<file path="src/rtl/dmem_access_unit.sv">
// Data-memory access unit: one load/store at a time against a word-wide
// memory with a single write enable. Sub-word stores are done as
// read-modify-write; misaligned or illegal requests respond with an error
// and leave memory untouched.
module dmem_access_unit #(
  parameter int DATA_WIDTH = 32,
  parameter int ADDR_WIDTH = 32
) (
  input  logic                  clk,
  input  logic                  rst,
  input  logic                  req_valid,
  output logic                  req_ready,
  input  logic                  req_write,
  input  logic [1:0]            req_size,
  input  logic                  req_unsigned,
  input  logic [ADDR_WIDTH-1:0] req_addr,
  input  logic [DATA_WIDTH-1:0] req_wdata,
  output logic                  resp_valid,
  output logic [DATA_WIDTH-1:0] resp_rdata,
  output logic                  resp_error,
  output logic [ADDR_WIDTH-1:0] mem_addr,
  output logic [DATA_WIDTH-1:0] mem_wdata,
  output logic                  mem_we,
  input  logic [DATA_WIDTH-1:0] mem_rdata
);

  typedef enum logic [2:0] {
    IDLE,
    RD_ISSUE,
    RD_WAIT,
    WR,
    RESP
  } state_t;

  state_t                r_state;
  logic                  r_write;
  logic [1:0]            r_size;
  logic                  r_unsigned;
  logic [ADDR_WIDTH-1:0] r_addr;
  logic [DATA_WIDTH-1:0] r_wdata;
  logic [ADDR_WIDTH-1:0] r_mem_addr;
  logic [DATA_WIDTH-1:0] r_mem_wdata;
  logic                  r_mem_we;
  logic                  r_resp_valid;
  logic [DATA_WIDTH-1:0] r_resp_rdata;
  logic                  r_resp_error;

  logic                  w_misaligned;
  logic [ADDR_WIDTH-1:0] w_aligned_addr;
  logic [4:0]            w_shift;
  logic [DATA_WIDTH-1:0] w_lane;
  logic [DATA_WIDTH-1:0] w_load_ext;
  logic [DATA_WIDTH-1:0] w_mask_base;
  logic [DATA_WIDTH-1:0] w_mask;
  logic [DATA_WIDTH-1:0] w_merged;

  assign req_ready  = (r_state == IDLE);
  assign resp_valid = r_resp_valid;
  assign resp_rdata = r_resp_rdata;
  assign resp_error = r_resp_error;
  assign mem_addr   = r_mem_addr;
  assign mem_wdata  = r_mem_wdata;
  assign mem_we     = r_mem_we;

  // Alignment check on the incoming request (only acted on in IDLE)
  always_comb begin
    w_misaligned = 1'b0;
    case (req_size)
      2'd0:    w_misaligned = 1'b0;
      2'd1:    w_misaligned = req_addr[0];
      2'd2:    w_misaligned = (req_addr[1:0] != 2'b00);
      default: w_misaligned = 1'b1;
    endcase
  end

  // Half accesses are 2-byte aligned, so the byte-offset shift also selects the half lane
  assign w_aligned_addr = {r_addr[ADDR_WIDTH-1:2], 2'b00};
  assign w_shift        = {r_addr[1:0], 3'b000};
  assign w_lane         = mem_rdata >> w_shift;

  // Lane extraction with sign or zero extension for loads
  always_comb begin
    w_load_ext = w_lane;
    case (r_size)
      2'd0: w_load_ext = r_unsigned ? {{(DATA_WIDTH-8){1'b0}}, w_lane[7:0]}
                                    : {{(DATA_WIDTH-8){w_lane[7]}}, w_lane[7:0]};
      2'd1: w_load_ext = r_unsigned ? {{(DATA_WIDTH-16){1'b0}}, w_lane[15:0]}
                                    : {{(DATA_WIDTH-16){w_lane[15]}}, w_lane[15:0]};
      default: w_load_ext = w_lane;
    endcase
  end

  // Lane mask for merging sub-word store data into the fetched word
  always_comb begin
    w_mask_base = '1;
    case (r_size)
      2'd0:    w_mask_base = {{(DATA_WIDTH-8){1'b0}}, 8'hFF};
      2'd1:    w_mask_base = {{(DATA_WIDTH-16){1'b0}}, 16'hFFFF};
      default: w_mask_base = '1;
    endcase
  end

  assign w_mask   = w_mask_base << w_shift;
  assign w_merged = (mem_rdata & ~w_mask) | ((r_wdata << w_shift) & w_mask);

  // Control FSM with registered memory and response outputs
  always_ff @(posedge clk) begin
    if (rst) begin
      r_state      <= IDLE;
      r_write      <= 1'b0;
      r_size       <= 2'd0;
      r_unsigned   <= 1'b0;
      r_addr       <= '0;
      r_wdata      <= '0;
      r_mem_addr   <= '0;
      r_mem_wdata  <= '0;
      r_mem_we     <= 1'b0;
      r_resp_valid <= 1'b0;
      r_resp_rdata <= '0;
      r_resp_error <= 1'b0;
    end else begin
      case (r_state)
        IDLE: begin
          if (req_valid) begin
            r_write    <= req_write;
            r_size     <= req_size;
            r_unsigned <= req_unsigned;
            r_addr     <= req_addr;
            r_wdata    <= req_wdata;
            if (w_misaligned) begin
              r_resp_valid <= 1'b1;
              r_resp_error <= 1'b1;
              r_resp_rdata <= '0;
              r_state      <= RESP;
            end else if (req_write && (req_size == 2'd2)) begin
              r_mem_addr  <= {req_addr[ADDR_WIDTH-1:2], 2'b00};
              r_mem_wdata <= req_wdata;
              r_mem_we    <= 1'b1;
              r_state     <= WR;
            end else begin
              r_state <= RD_ISSUE;
            end
          end
        end
        RD_ISSUE: begin
          r_mem_addr <= w_aligned_addr;
          r_mem_we   <= 1'b0;
          r_state    <= RD_WAIT;
        end
        RD_WAIT: begin
          if (r_write) begin
            r_mem_wdata <= w_merged;
            r_mem_we    <= 1'b1;
            r_state     <= WR;
          end else begin
            r_resp_rdata <= w_load_ext;
            r_resp_error <= 1'b0;
            r_resp_valid <= 1'b1;
            r_state      <= RESP;
          end
        end
        WR: begin
          r_mem_we     <= 1'b0;
          r_resp_valid <= 1'b1;
          r_resp_error <= 1'b0;
          r_resp_rdata <= '0;
          r_state      <= RESP;
        end
        RESP: begin
          r_resp_valid <= 1'b0;
          r_resp_error <= 1'b0;
          r_resp_rdata <= '0;
          r_state      <= IDLE;
        end
        default: r_state <= IDLE;
      endcase
    end
  end

endmodule

</file>
<file path="config.mk">
export PLATFORM = ihp-sg13g2
export DESIGN_NAME = dmem_access_unit
export DESIGN_NICKNAME = d
export VERILOG_FILES = /design/src/rtl/dmem_access_unit.sv
export SDC_FILE = /design/constraint.sdc
export NUM_CORES = 1
export LEC_CHECK = 0
export ABC_AREA = 1
export BUFFER_PORTS_ARGS = -buffer_cell sg13g2_buf_2
export CORE_MARGIN = 35
export CORE_UTILIZATION = 57
export CTS_CLUSTER_DIAMETER = 150
export DETAILED_ROUTE_END_ITERATION = 7
export GPL_TIMING_DRIVEN = 0
export PLACE_DENSITY = 0.93
export SYNTH_ARGS = -nofsm -noshare
export SYNTH_HDL_FRONTEND = slang
export SYNTH_SLANG_ARGS = --single-unit
</file>
<file path="constraint.sdc">
create_clock -name clk -period 1.5 [get_ports clk]
set_clock_uncertainty 0.1 [all_clocks]
set_input_delay 0.15 -clock clk [delete_from_list [all_inputs] [get_ports clk]]
set_output_delay 0.15 -clock clk [all_outputs]
set_load 0.01 [all_outputs]
</file>
==> flow_summary.toml, run 1 <==
[outcome]
outcome = "complete, but fails checks"
violations = "fanout limit, setup timing"

[cells_and_area]
nets = 2007
fillers = 1025
layout_common_cells = "249 x nand2_1, 248 x buf_2, 204 x a21oi_1"
area_delta_synth_final_pct = 40.48
final_cells = 1910
antenna-diode-count = 0
final_common_cell = "nand2_1"
drive_above_1_share_pct = 25.24

[setup_path]
crit_family = "buffers and inverters"
r2r-start = "r_state[2]"
slowest_stage = "dlygate4sd3_1"
rrSetupSlack_ns = -0.01
cp-startpoint = "req_size[0]"
worst-setup-path-type = "input pin to flip-flop"
critPathCapture = "mem_wdata[17]"
crit_chain = "dlygate4sd3_1, nand2_1, nand2b_1, nand3_1, nand2_2, nor2_2, nand2_2, buf_8, buf_8, buf_16, buf_8, nor2_2, nor2_2"
worstPathArrival_ns = 1.68
worstPathRequired_ns = 1.66
cp_max_fo = 8
crit_path_max_incr_delay_ns = 0.45
reg2regPathDepth = 14
cp-end-kind = "flip-flop"
timing.critical_path.buf_inv = 5
r2r_end = "mem_wdata[14]"
cp.depth = 13
cp-start-kind = "input pin"

[placement]
io_buffer_count = 199
dpl.cell_count = 1753
gp_congestion = 0.5508
dp_hpwl_um = 43400

[global_route]
grtUsageTotal_pct = 12.60
antenna_found_initial = 0
grt_max_degree = 17
grt_pass1_vias = 11190
grt.overflow.total = 0
grt_pass1_wl_um = 86900

[sta]
min_period_ns = 1.523
drv_fanout = 1
hold_viol_final = 0
finalSetupViolations = 6
layout_setup_ws_ns = -0.02326
hold_slack_ns = 0.03958
slew_viol_final = 0
relSlewSlack_pct = 87.29
worstMarginPinSlew_ns = 0.3186
period_share_pct = 101.6
fmax_ghz = 0.6565

[clock_network]
cts_sinks = 168
cts_root_buffer = "buf_8"
h-tree-depth = 5
cts.clk_slew.worst_paths_ns = 0.03
cts_tree = "built"
clk_latency_ns = 0.38
numCtsBuffers = 49
clockBufferDepth = 3

[drt]
vias_per_cell = 6.448
wl_um = 64440
dr.pass1.iters = 8
dr.first_iter.drc_count = 1481
ant_nets = 0
drc = 0
vias = 12320
wl_per_cell_um = 33.74

[floorplanning]
tapCellCount = 0
fp.dieH_um = 247.3
die_x_um = 247.3
rows = 46
coreArea_um2 = 30800
dieArea_um2 = 61180
ioPinCount = 203
initial_core_util_pct = 58.21

[synth]
synth_warnings = 1
synth-seq-cells = 168
netlist_area_um2 = 17930
synthFlopType = "dfrbpq_1"
netlist_instances = 1297
synth.avg_cell_area_um2 = 13.82
yosys.cell_types.count = 29
yosysSeqAreaShare_pct = 45.91

[flow_run]
maxCapViolations = 0

[min_path]
hold_path.class = "input pin to flip-flop"

[power_and_ir_drop]
p_leak_nw = 604.5
ir_drop_uv = 8394
p_per_area_nw_per_um2 = 576.1
## stage by stage
step                TNS (ns)  utilization (%)  total power [mW]  area (um^2)  setup slack [ns]
global placement           0            68.03             8.892        20950            0.1794
finish              -0.06794            81.77             14.51        25180          -0.02326
global route         -0.4140            81.77             14.89        25180          -0.05044
floorplan                  0                -             8.243        19150            0.2978
detailed placement    -20.79            70.12             9.124        21600           -0.5230
CTS                        0            79.92             14.03        24610          0.002949
## per-layer routing
metal   track usage [%]  share of wire, %  routed length, um  vias to the layer above
Metal1                -                 -                  -                     5358
Metal2            31.77                45              29200                     5573
Metal3            17.33                37              24030                     1254
Metal4            2.712                16              10270                      130
Metal5           0.3367               1.5                937                        -
## synth_stat cells, types with 10 or more instances
cell type | count | share of area [%]
nand2_1 | 255 | 10
a21oi_1 | 221 | 11
dfrbpq_1 | 168 | 46
nor2_1 | 132 | 5.3
inv_1 | 114 | 3.5
o21ai_1 | 104 | 5.3
nand3_1 | 65 | 3.3
nor2_2 | 39 | 2.4
nand2_2 | 34 | 2.1
buf_1 | 31 | 1.3
buf_2 | 31 | 1.6
nand2b_1 | 23 | 1.2
buf_4 | 18 | 1.5
buf_8 | 13 | 1.7
a22oi_1 | 10 | 0.61
## worst register-to-register path, stage delays in order (launching register included)
cell	delay, ns
dfrbpq_2	0.20
inv_4	0.04
nand2_2	0.05
nor2_2	0.11
buf_8	0.11
buf_16	0.07
inv_4	0.04
buf_16	0.08
buf_8	0.08
buf_16	0.08
a21oi_2	0.11
a21oi_2	0.10
nand2_2	0.04
nand2_2	0.06
nor2_2	0.11
## timing repair
action                     in CTS  in global routing
gates cloned                    0                  0
setup buffers                   7                 20
gates resized for setup        63                 77
hold endpoints to repair      125                  2
pin swaps                       9                 22
hold buffers                   72                  2
setup endpoints to repair      93                134
## report_power, final
part | internal (mW) | switching [mW]
clock | 3.18 | 1.58
sequential | 6.62 | 0.152
combinational | 1.19 | 1.79
## final cells by class
class	instances	area, um^2	area share, %
clock buffers	49	1504	5.973
multi-input cells	908	7873	31.26
plain buffers	96	1261	5.008
clock inverters	8	43.55	0.1729
inverters	122	693.1	2.752
repair buffers	389	4331	17.20
tie cells	170	1234	4.899
flip-flops and latches	168	8243	32.73
## how the worst min path moves through the flow
stage                             start             to  slack (ns)  depth (start not counted)
final                     mem_rdata[11]  resp_rdata[3]        0.04                          5
after global routing       mem_rdata[9]  resp_rdata[1]       0.005                          5
after CTS                  mem_rdata[8]  resp_rdata[0]        0.01                          5
after detailed placement     r_addr[12]     r_addr[12]        0.18                          2
after global placement       r_addr[22]     r_addr[22]        0.18                          2
after floorplan           req_wdata[31]    r_wdata[31]        0.15                          2
## registers in the layout, indices dropped and copies added, names as in the netlist
name        cells
r_addr         32
resp_error      1
r_wdata        32
resp_rdata     32
r_write         1
r_size          2
mem_addr       30
resp_valid      1
r_state         3
mem_we          1
mem_wdata      32
r_unsigned      1
## cells by family (layout without fill, tap and decap cells)
family / count (synthesis) / count (layout) / share of synthesized area, %
simple gates: 565 / 565 / 25.55
flops: 168 / 168 / 45.91
other cells: 2 / 170 / 0.08097
buf+inv: 219 / 664 / 10.83
compound gates: 343 / 343 / 17.63
Note: power is estimated with default switching activity, not from simulation.
==> run 2: changes to the inputs <==
--- a/config.mk
+++ b/config.mk
@@ -7,12 +7,14 @@
 export LEC_CHECK = 0
 export ABC_AREA = 1
 export BUFFER_PORTS_ARGS = -buffer_cell sg13g2_buf_2
+export CAP_MARGIN = 40
 export CORE_MARGIN = 35
 export CORE_UTILIZATION = 57
 export CTS_CLUSTER_DIAMETER = 150
 export DETAILED_ROUTE_END_ITERATION = 7
 export GPL_TIMING_DRIVEN = 0
 export PLACE_DENSITY = 0.93
+export REMOVE_ABC_BUFFERS = 1
 export SYNTH_ARGS = -nofsm -noshare
 export SYNTH_HDL_FRONTEND = slang
 export SYNTH_SLANG_ARGS = --single-unit
==> constraint.sdc (replaced) <==
create_clock -name clk -period 1.5 [get_ports clk]
set_clock_uncertainty 0.1 [all_clocks]
set_input_delay 0.15 -clock clk [delete_from_list [all_inputs] [get_ports clk]]
set_output_delay 0.15 -clock clk [all_outputs]
set_load 0.1 [all_outputs]
==> run 2 against run 1 <==
The run ends with hold timing, fanout limit, setup timing unresolved. First-iteration DRC count up 33%. Fmax down 4.6%. Hold slack got worse by 0.043 ns. Die area stayed put. Global-route usage grew 0.13 points. Final cell count fell by 0.26%. Worst setup slack got worse by 0.073 ns. Routed wire length up 12%. Non-clock buffer count down 5. Critical endpoint is now resp_rdata[11].
==> flow_summary.toml, run 2 (synthesized netlist as in run 1, its figures left out) <==
[outcome]
outcome = "complete, but fails checks"
violations = "hold timing, fanout limit, setup timing"

[cells_and_area]
fin_util_pct = 81.32
stdcell_area_um2 = 25040
drive_above_1_share_pct = 25.77
area_delta_synth_final_pct = 39.71
antenna-diode-count = 0
layout_common_cells = "247 x buf_2, 239 x nand2_1, 212 x a21oi_1"
final_cells = 1905
seq_area_um2 = 8239
multi_input_area_um2 = 7887
fillers = 906
final_common_cell = "buf_2"
nets = 2002

[sta]
worstMarginPinSlew_ns = 0.2810
hold_slack_ns = -0.003790
fmax_ghz = 0.6264
rsz0062_at_grt = "yes"
drv_fanout = 1
period_share_pct = 106.4
finalSetupViolations = 40
relSlewSlack_pct = 88.79
hold_viol_final = 2
layout_setup_ws_ns = -0.09645
min_period_ns = 1.596
slew_viol_final = 0

[placement]
dpl.cell_count = 1718
placed_area_um2 = 20790
gp_congestion = 0.5480
dp_slack_ns = -0.6210
io_buffer_count = 200
dp_hpwl_um = 40250

[min_path]
hold_path.class = "input pin to flip-flop"
min-delay-start = "rst"
min_to = "mem_addr[6]"
hold_path_depth = 3

[setup_path]
cp-end-kind = "flip-flop"
worstPathRequired_ns = 1.62
worstPathArrival_ns = 1.72
cp_max_fo = 8
worst-setup-path-type = "flip-flop to flip-flop"
cp-start-kind = "flip-flop"
r2r_end = "resp_rdata[11]"
rrSetupSlack_ns = -0.1
r2r-start = "r_state[2]"
reg2regPathDepth = 10

[drt]
vias_per_cell = 6.991
dr.first_iter.drc_count = 1969
vias = 13320
ant_nets = 0
metal3_length_um = 26090
dr.pass1.iters = 6
drt-metal2-wl_um = 28780
drc = 0
wl_um = 71890
wl_metal4_um = 15820
wl_per_cell_um = 37.74

[clock_network]
cts.clk_slew.worst_paths_ns = 0.04
clk_latency_ns = 0.39
cts_tree = "built"
cts_root_buffer = "buf_8"
numCtsBuffers = 49
clockBufferDepth = 3
h-tree-depth = 5
cts_sinks = 168

[global_route]
grt.overflow.total = 0
grtUsageTotal_pct = 12.73
grt_max_degree = 17
grt_pass1_wl_um = 88470
grt_pass1_vias = 11440
antenna_found_initial = 0

[floorplanning]
ioPinCount = 203
rows = 46
dieArea_um2 = 61180
tapCellCount = 0
fp.dieH_um = 247.3
coreArea_um2 = 30800
die_x_um = 247.3
initial_core_util_pct = 58.21

[power_and_ir_drop]
p_per_area_nw_per_um2 = 614.9
ir_drop_uv = 8364
p_leak_nw = 634.6

[flow_run]
maxCapViolations = 0
-- run 2: cell types whose count changed in the layout (fill, tap and decap cells not counted), sizes merged --
cell / change
dlygate4sd3: -2
buf: -1
dlygate4sd2: -2
-- run 2: report_power, final --
part	total [mW]	switching [mW]	internal (mW)
registers	6.80	0.181	6.61
logic	3.71	2.51	1.20
clock network	4.89	1.71	3.19
total	15.4	4.40	11.0
-- run 2: worst max-delay path by stage --
stage,startpoint,endpoint,slack [ns],cells after the start
3_3_place_gp,rst,r_size[1],-1.70,4
2_1_floorplan,r_addr[0],mem_wdata[24],-0.78,10
5_1_grt,r_state[2],resp_rdata[1],-0.12,11
6_report,r_state[2],resp_rdata[11],-0.1,10
4_1_cts,r_addr[0],resp_rdata[15],0.002,11
3_5_place_dp,r_state[2],mem_wdata[9],-0.62,13
-- run 2: critical path: stages (launching register included) --
cell and delay (ns):
dfrbpq_2 0.22, inv_4 0.06, nand2_2 0.09, nor2_2 0.13, buf_8 0.11, nand2_2 0.06
nand4_1 0.12, buf_1 0.14, buf_4 0.14, nand2_1 0.09, a21oi_1 0.18
-- run 2: area by class of cell --
class,instances,area share (%)
inverters,122,2.869
clock buffers,49,6.006
repair buffers,480,21.63
flip-flops and latches,168,32.90
tie cells,170,4.926
multi-input cells,908,31.49
clock inverters,8,0.1739
-- run 2: what timing repair did --
| action | CTS | global route |
|---|---|---|
| resized for setup | 107 | 139 |
| setup buffers | 18 | 55 |
| hold buffers | 70 | 0 |
| endpoints found under the hold margin | 122 | 0 |
| pin swaps | 7 | 26 |
| endpoints found under the setup margin | 139 | 146 |
-- run 2: layer usage --
metal,vias to the layer above,track usage (%),share of wire (%)
Metal2,5985,30.73,40
Metal5,-,0.06734,1.7
Metal4,244,4.179,22
Metal1,5343,-,-
Metal3,1745,17.70,36
-- run 2: metrics by stage --
| step | power (mW) | TNS, ns | hold WS, ns |
|---|---|---|---|
| finish | 15.40 | -0.9697 | -0.003790 |
| global route | 15.68 | -3.372 | 0.01492 |
| CTS | 14.44 | 0 | 0.006514 |
| detailed placement | 9.450 | -50.02 | 0.1839 |
| global placement | 9.228 | -239.89 | 0.1800 |
| floorplan | 8.559 | -84.12 | 0.1027 |
==> run 3: changes to the inputs <==
==> constraint.sdc (replaced) <==
create_clock -name clk -period 1.5 [get_ports clk]
set_clock_uncertainty 0.1 [all_clocks]
set_input_delay 0.075 -clock clk [delete_from_list [all_inputs] [get_ports clk]]
set_output_delay 0.075 -clock clk [all_outputs]
set_load 0.1 [all_outputs]
==> run 3 against run 2 <==
Combinational power increased by 1%. Design area increased by 0.96%. Die area unchanged. Sequential cell count unchanged. Critical path depth increased by 3. Via count increased by 1.7%. The run ends with fanout limit, setup timing unresolved. Sequential share of layout area decreased by 0.31 points. Non-clock buffer count increased by 3. Clock power increased by 0.8%. Core utilization increased by 0.78 points.
==> flow_summary.toml, run 3 (synthesized netlist as in run 1, its figures left out) <==
[outcome]
outcome = "complete, but fails checks"
violations = "fanout limit, setup timing"

[floorplanning]
die_x_um = 247.3
fp.dieH_um = 247.3
rows = 46
tapCellCount = 0
initial_core_util_pct = 58.21
dieArea_um2 = 61180
ioPinCount = 203
coreArea_um2 = 30800

[clock_network]
cts_sinks = 168
numCtsBuffers = 49
cts_tree = "built"
clk_latency_ns = 0.38
cts.clk_slew.worst_paths_ns = 0.03
cts_root_buffer = "buf_8"
clockBufferDepth = 3
h-tree-depth = 5

[setup_path]
worstPathRequired_ns = 1.65
cp_max_fo = 6
r2r-start = "r_state[0]"
worstPathArrival_ns = 1.76
rrSetupSlack_ns = -0.09
crit_top_cell = "nor2_2"
crit_chain = "dlygate4sd3_1, buf_2, nand2_1, nor2_1, nor2_1, nor2_2, nand3_1, buf_4, buf_1, buf_2, nor2_2, a21oi_2, nor2_2"
cp-startpoint = "req_size[1]"
cp-start-kind = "input pin"
cp.depth = 13
slowest_stage = "dlygate4sd3_1"
r2r_end = "mem_addr[30]"
critPathCapture = "mem_addr[30]"
crit_family = "buffers and inverters"
worst-setup-path-type = "input pin to flip-flop"
timing.critical_path.buf_inv = 5
reg2regPathDepth = 11
crit_path_max_incr_delay_ns = 0.38
cp-end-kind = "flip-flop"

[sta]
drv_fanout = 1
layout_setup_ws_ns = -0.1161
fmax_ghz = 0.6188
hold_viol_final = 0
worstMarginPinSlew_ns = 0.2642
relSlewSlack_pct = 89.46
slew_viol_final = 0
min_period_ns = 1.616
finalSetupViolations = 79
period_share_pct = 107.7
rsz0062_at_grt = "yes"

[placement]
gp_congestion = 0.5480
io_buffer_count = 200
dpl.cell_count = 1718
placed_area_um2 = 20790
dp_slack_ns = -0.6210
dp_hpwl_um = 40250

[drt]
wl_um = 74880
vias = 13540
drc = 0
ant_nets = 0
vias_per_cell = 7.095
dr.first_iter.drc_count = 2217
wl_per_cell_um = 39.25
dr.pass1.iters = 5

[cells_and_area]
drive_above_1_share_pct = 26.05
layout_common_cells = "241 x buf_2, 236 x nand2_1, 205 x a21oi_1"
stdcell_area_um2 = 25290
final_cells = 1908
area_delta_synth_final_pct = 41.05
antenna-diode-count = 0
final_common_cell = "buf_2"
nets = 2005

[global_route]
grt_pass1_vias = 11850
grt_pass1_wl_um = 93690
antenna_found_initial = 0
grt_max_degree = 17
grt.overflow.total = 0
grtUsageTotal_pct = 13.55

[min_path]
hold_path.class = "input pin to flip-flop"

[power_and_ir_drop]
p_per_area_nw_per_um2 = 613.0
p_leak_nw = 625.7
ir_drop_uv = 8422
total_power_mw = 15.50

[flow_run]
maxCapViolations = 0
[run 3: layout make-up]
cell class	instances	area [um^2]
sequential	168	8239
multi-input combinational	908	7958
timing repair buffer	483	5596
clock inverter	8	43.55
inverter	122	711.2
clock buffer	49	1504
tie	170	1234
fill	887	5512
[run 3: worst min-delay path by stage]
| stage | start | to | slack (ns) | depth (start not counted) |
|---|---|---|---|---|
| after floorplan | rst | mem_we | 0.03 | 1 |
| after global placement | req_wdata[31] | r_wdata[31] | 0.15 | 3 |
| after detailed placement | req_wdata[26] | r_wdata[26] | 0.15 | 3 |
| after CTS | mem_rdata[27] | resp_rdata[11] | 0.004 | 6 |
| after global routing | mem_rdata[2] | mem_wdata[2] | 0.04 | 7 |
| final | mem_rdata[17] | mem_wdata[17] | 0.05 | 7 |
[run 3: repair_timing]
item	CTS	global route
gates resized for setup	105	143
endpoints found under the setup margin	139	145
setup buffers	18	36
endpoints found under the hold margin	145	0
hold buffers	93	0
pin swaps	7	29
[run 3: worst register-to-register path, stage by stage (launching register included)]
cell and delay, ns:
dfrbpq_2 0.23, nor2_2 0.11, inv_2 0.09, nor2_1 0.12, nor2_2 0.08, nand3_1 0.05, buf_4 0.11, buf_1 0.13
buf_2 0.17, nor2_2 0.07, a21oi_2 0.13, nor2_2 0.08
[run 3: through the flow]
stage          utilization, %  hold slack, ns  TNS (ns)
2_1_floorplan               -         0.02772    -82.92
3_3_place_gp            63.98          0.1487   -232.22
3_5_place_dp            67.52          0.1509    -48.39
4_1_cts                 78.90        0.003922         0
5_1_grt                 82.10         0.04045    -3.423
6_report                82.10         0.05373    -2.434
[run 3: where the power goes]
part	internal, mW	switching (mW)
Sequential	6.61	0.192
Combinational	1.20	2.56
Clock	3.19	1.74
[run 3: layer usage]
metal / GRT usage (%) / vias to the layer above / wire (um)
Metal1: - / 5332 / -
Metal2: 33.43 / 6049 / 29340
Metal3: 18.38 / 1919 / 26960
Metal4: 4.360 / 237 / 17300
Metal5: 0.05050 / - / 1283
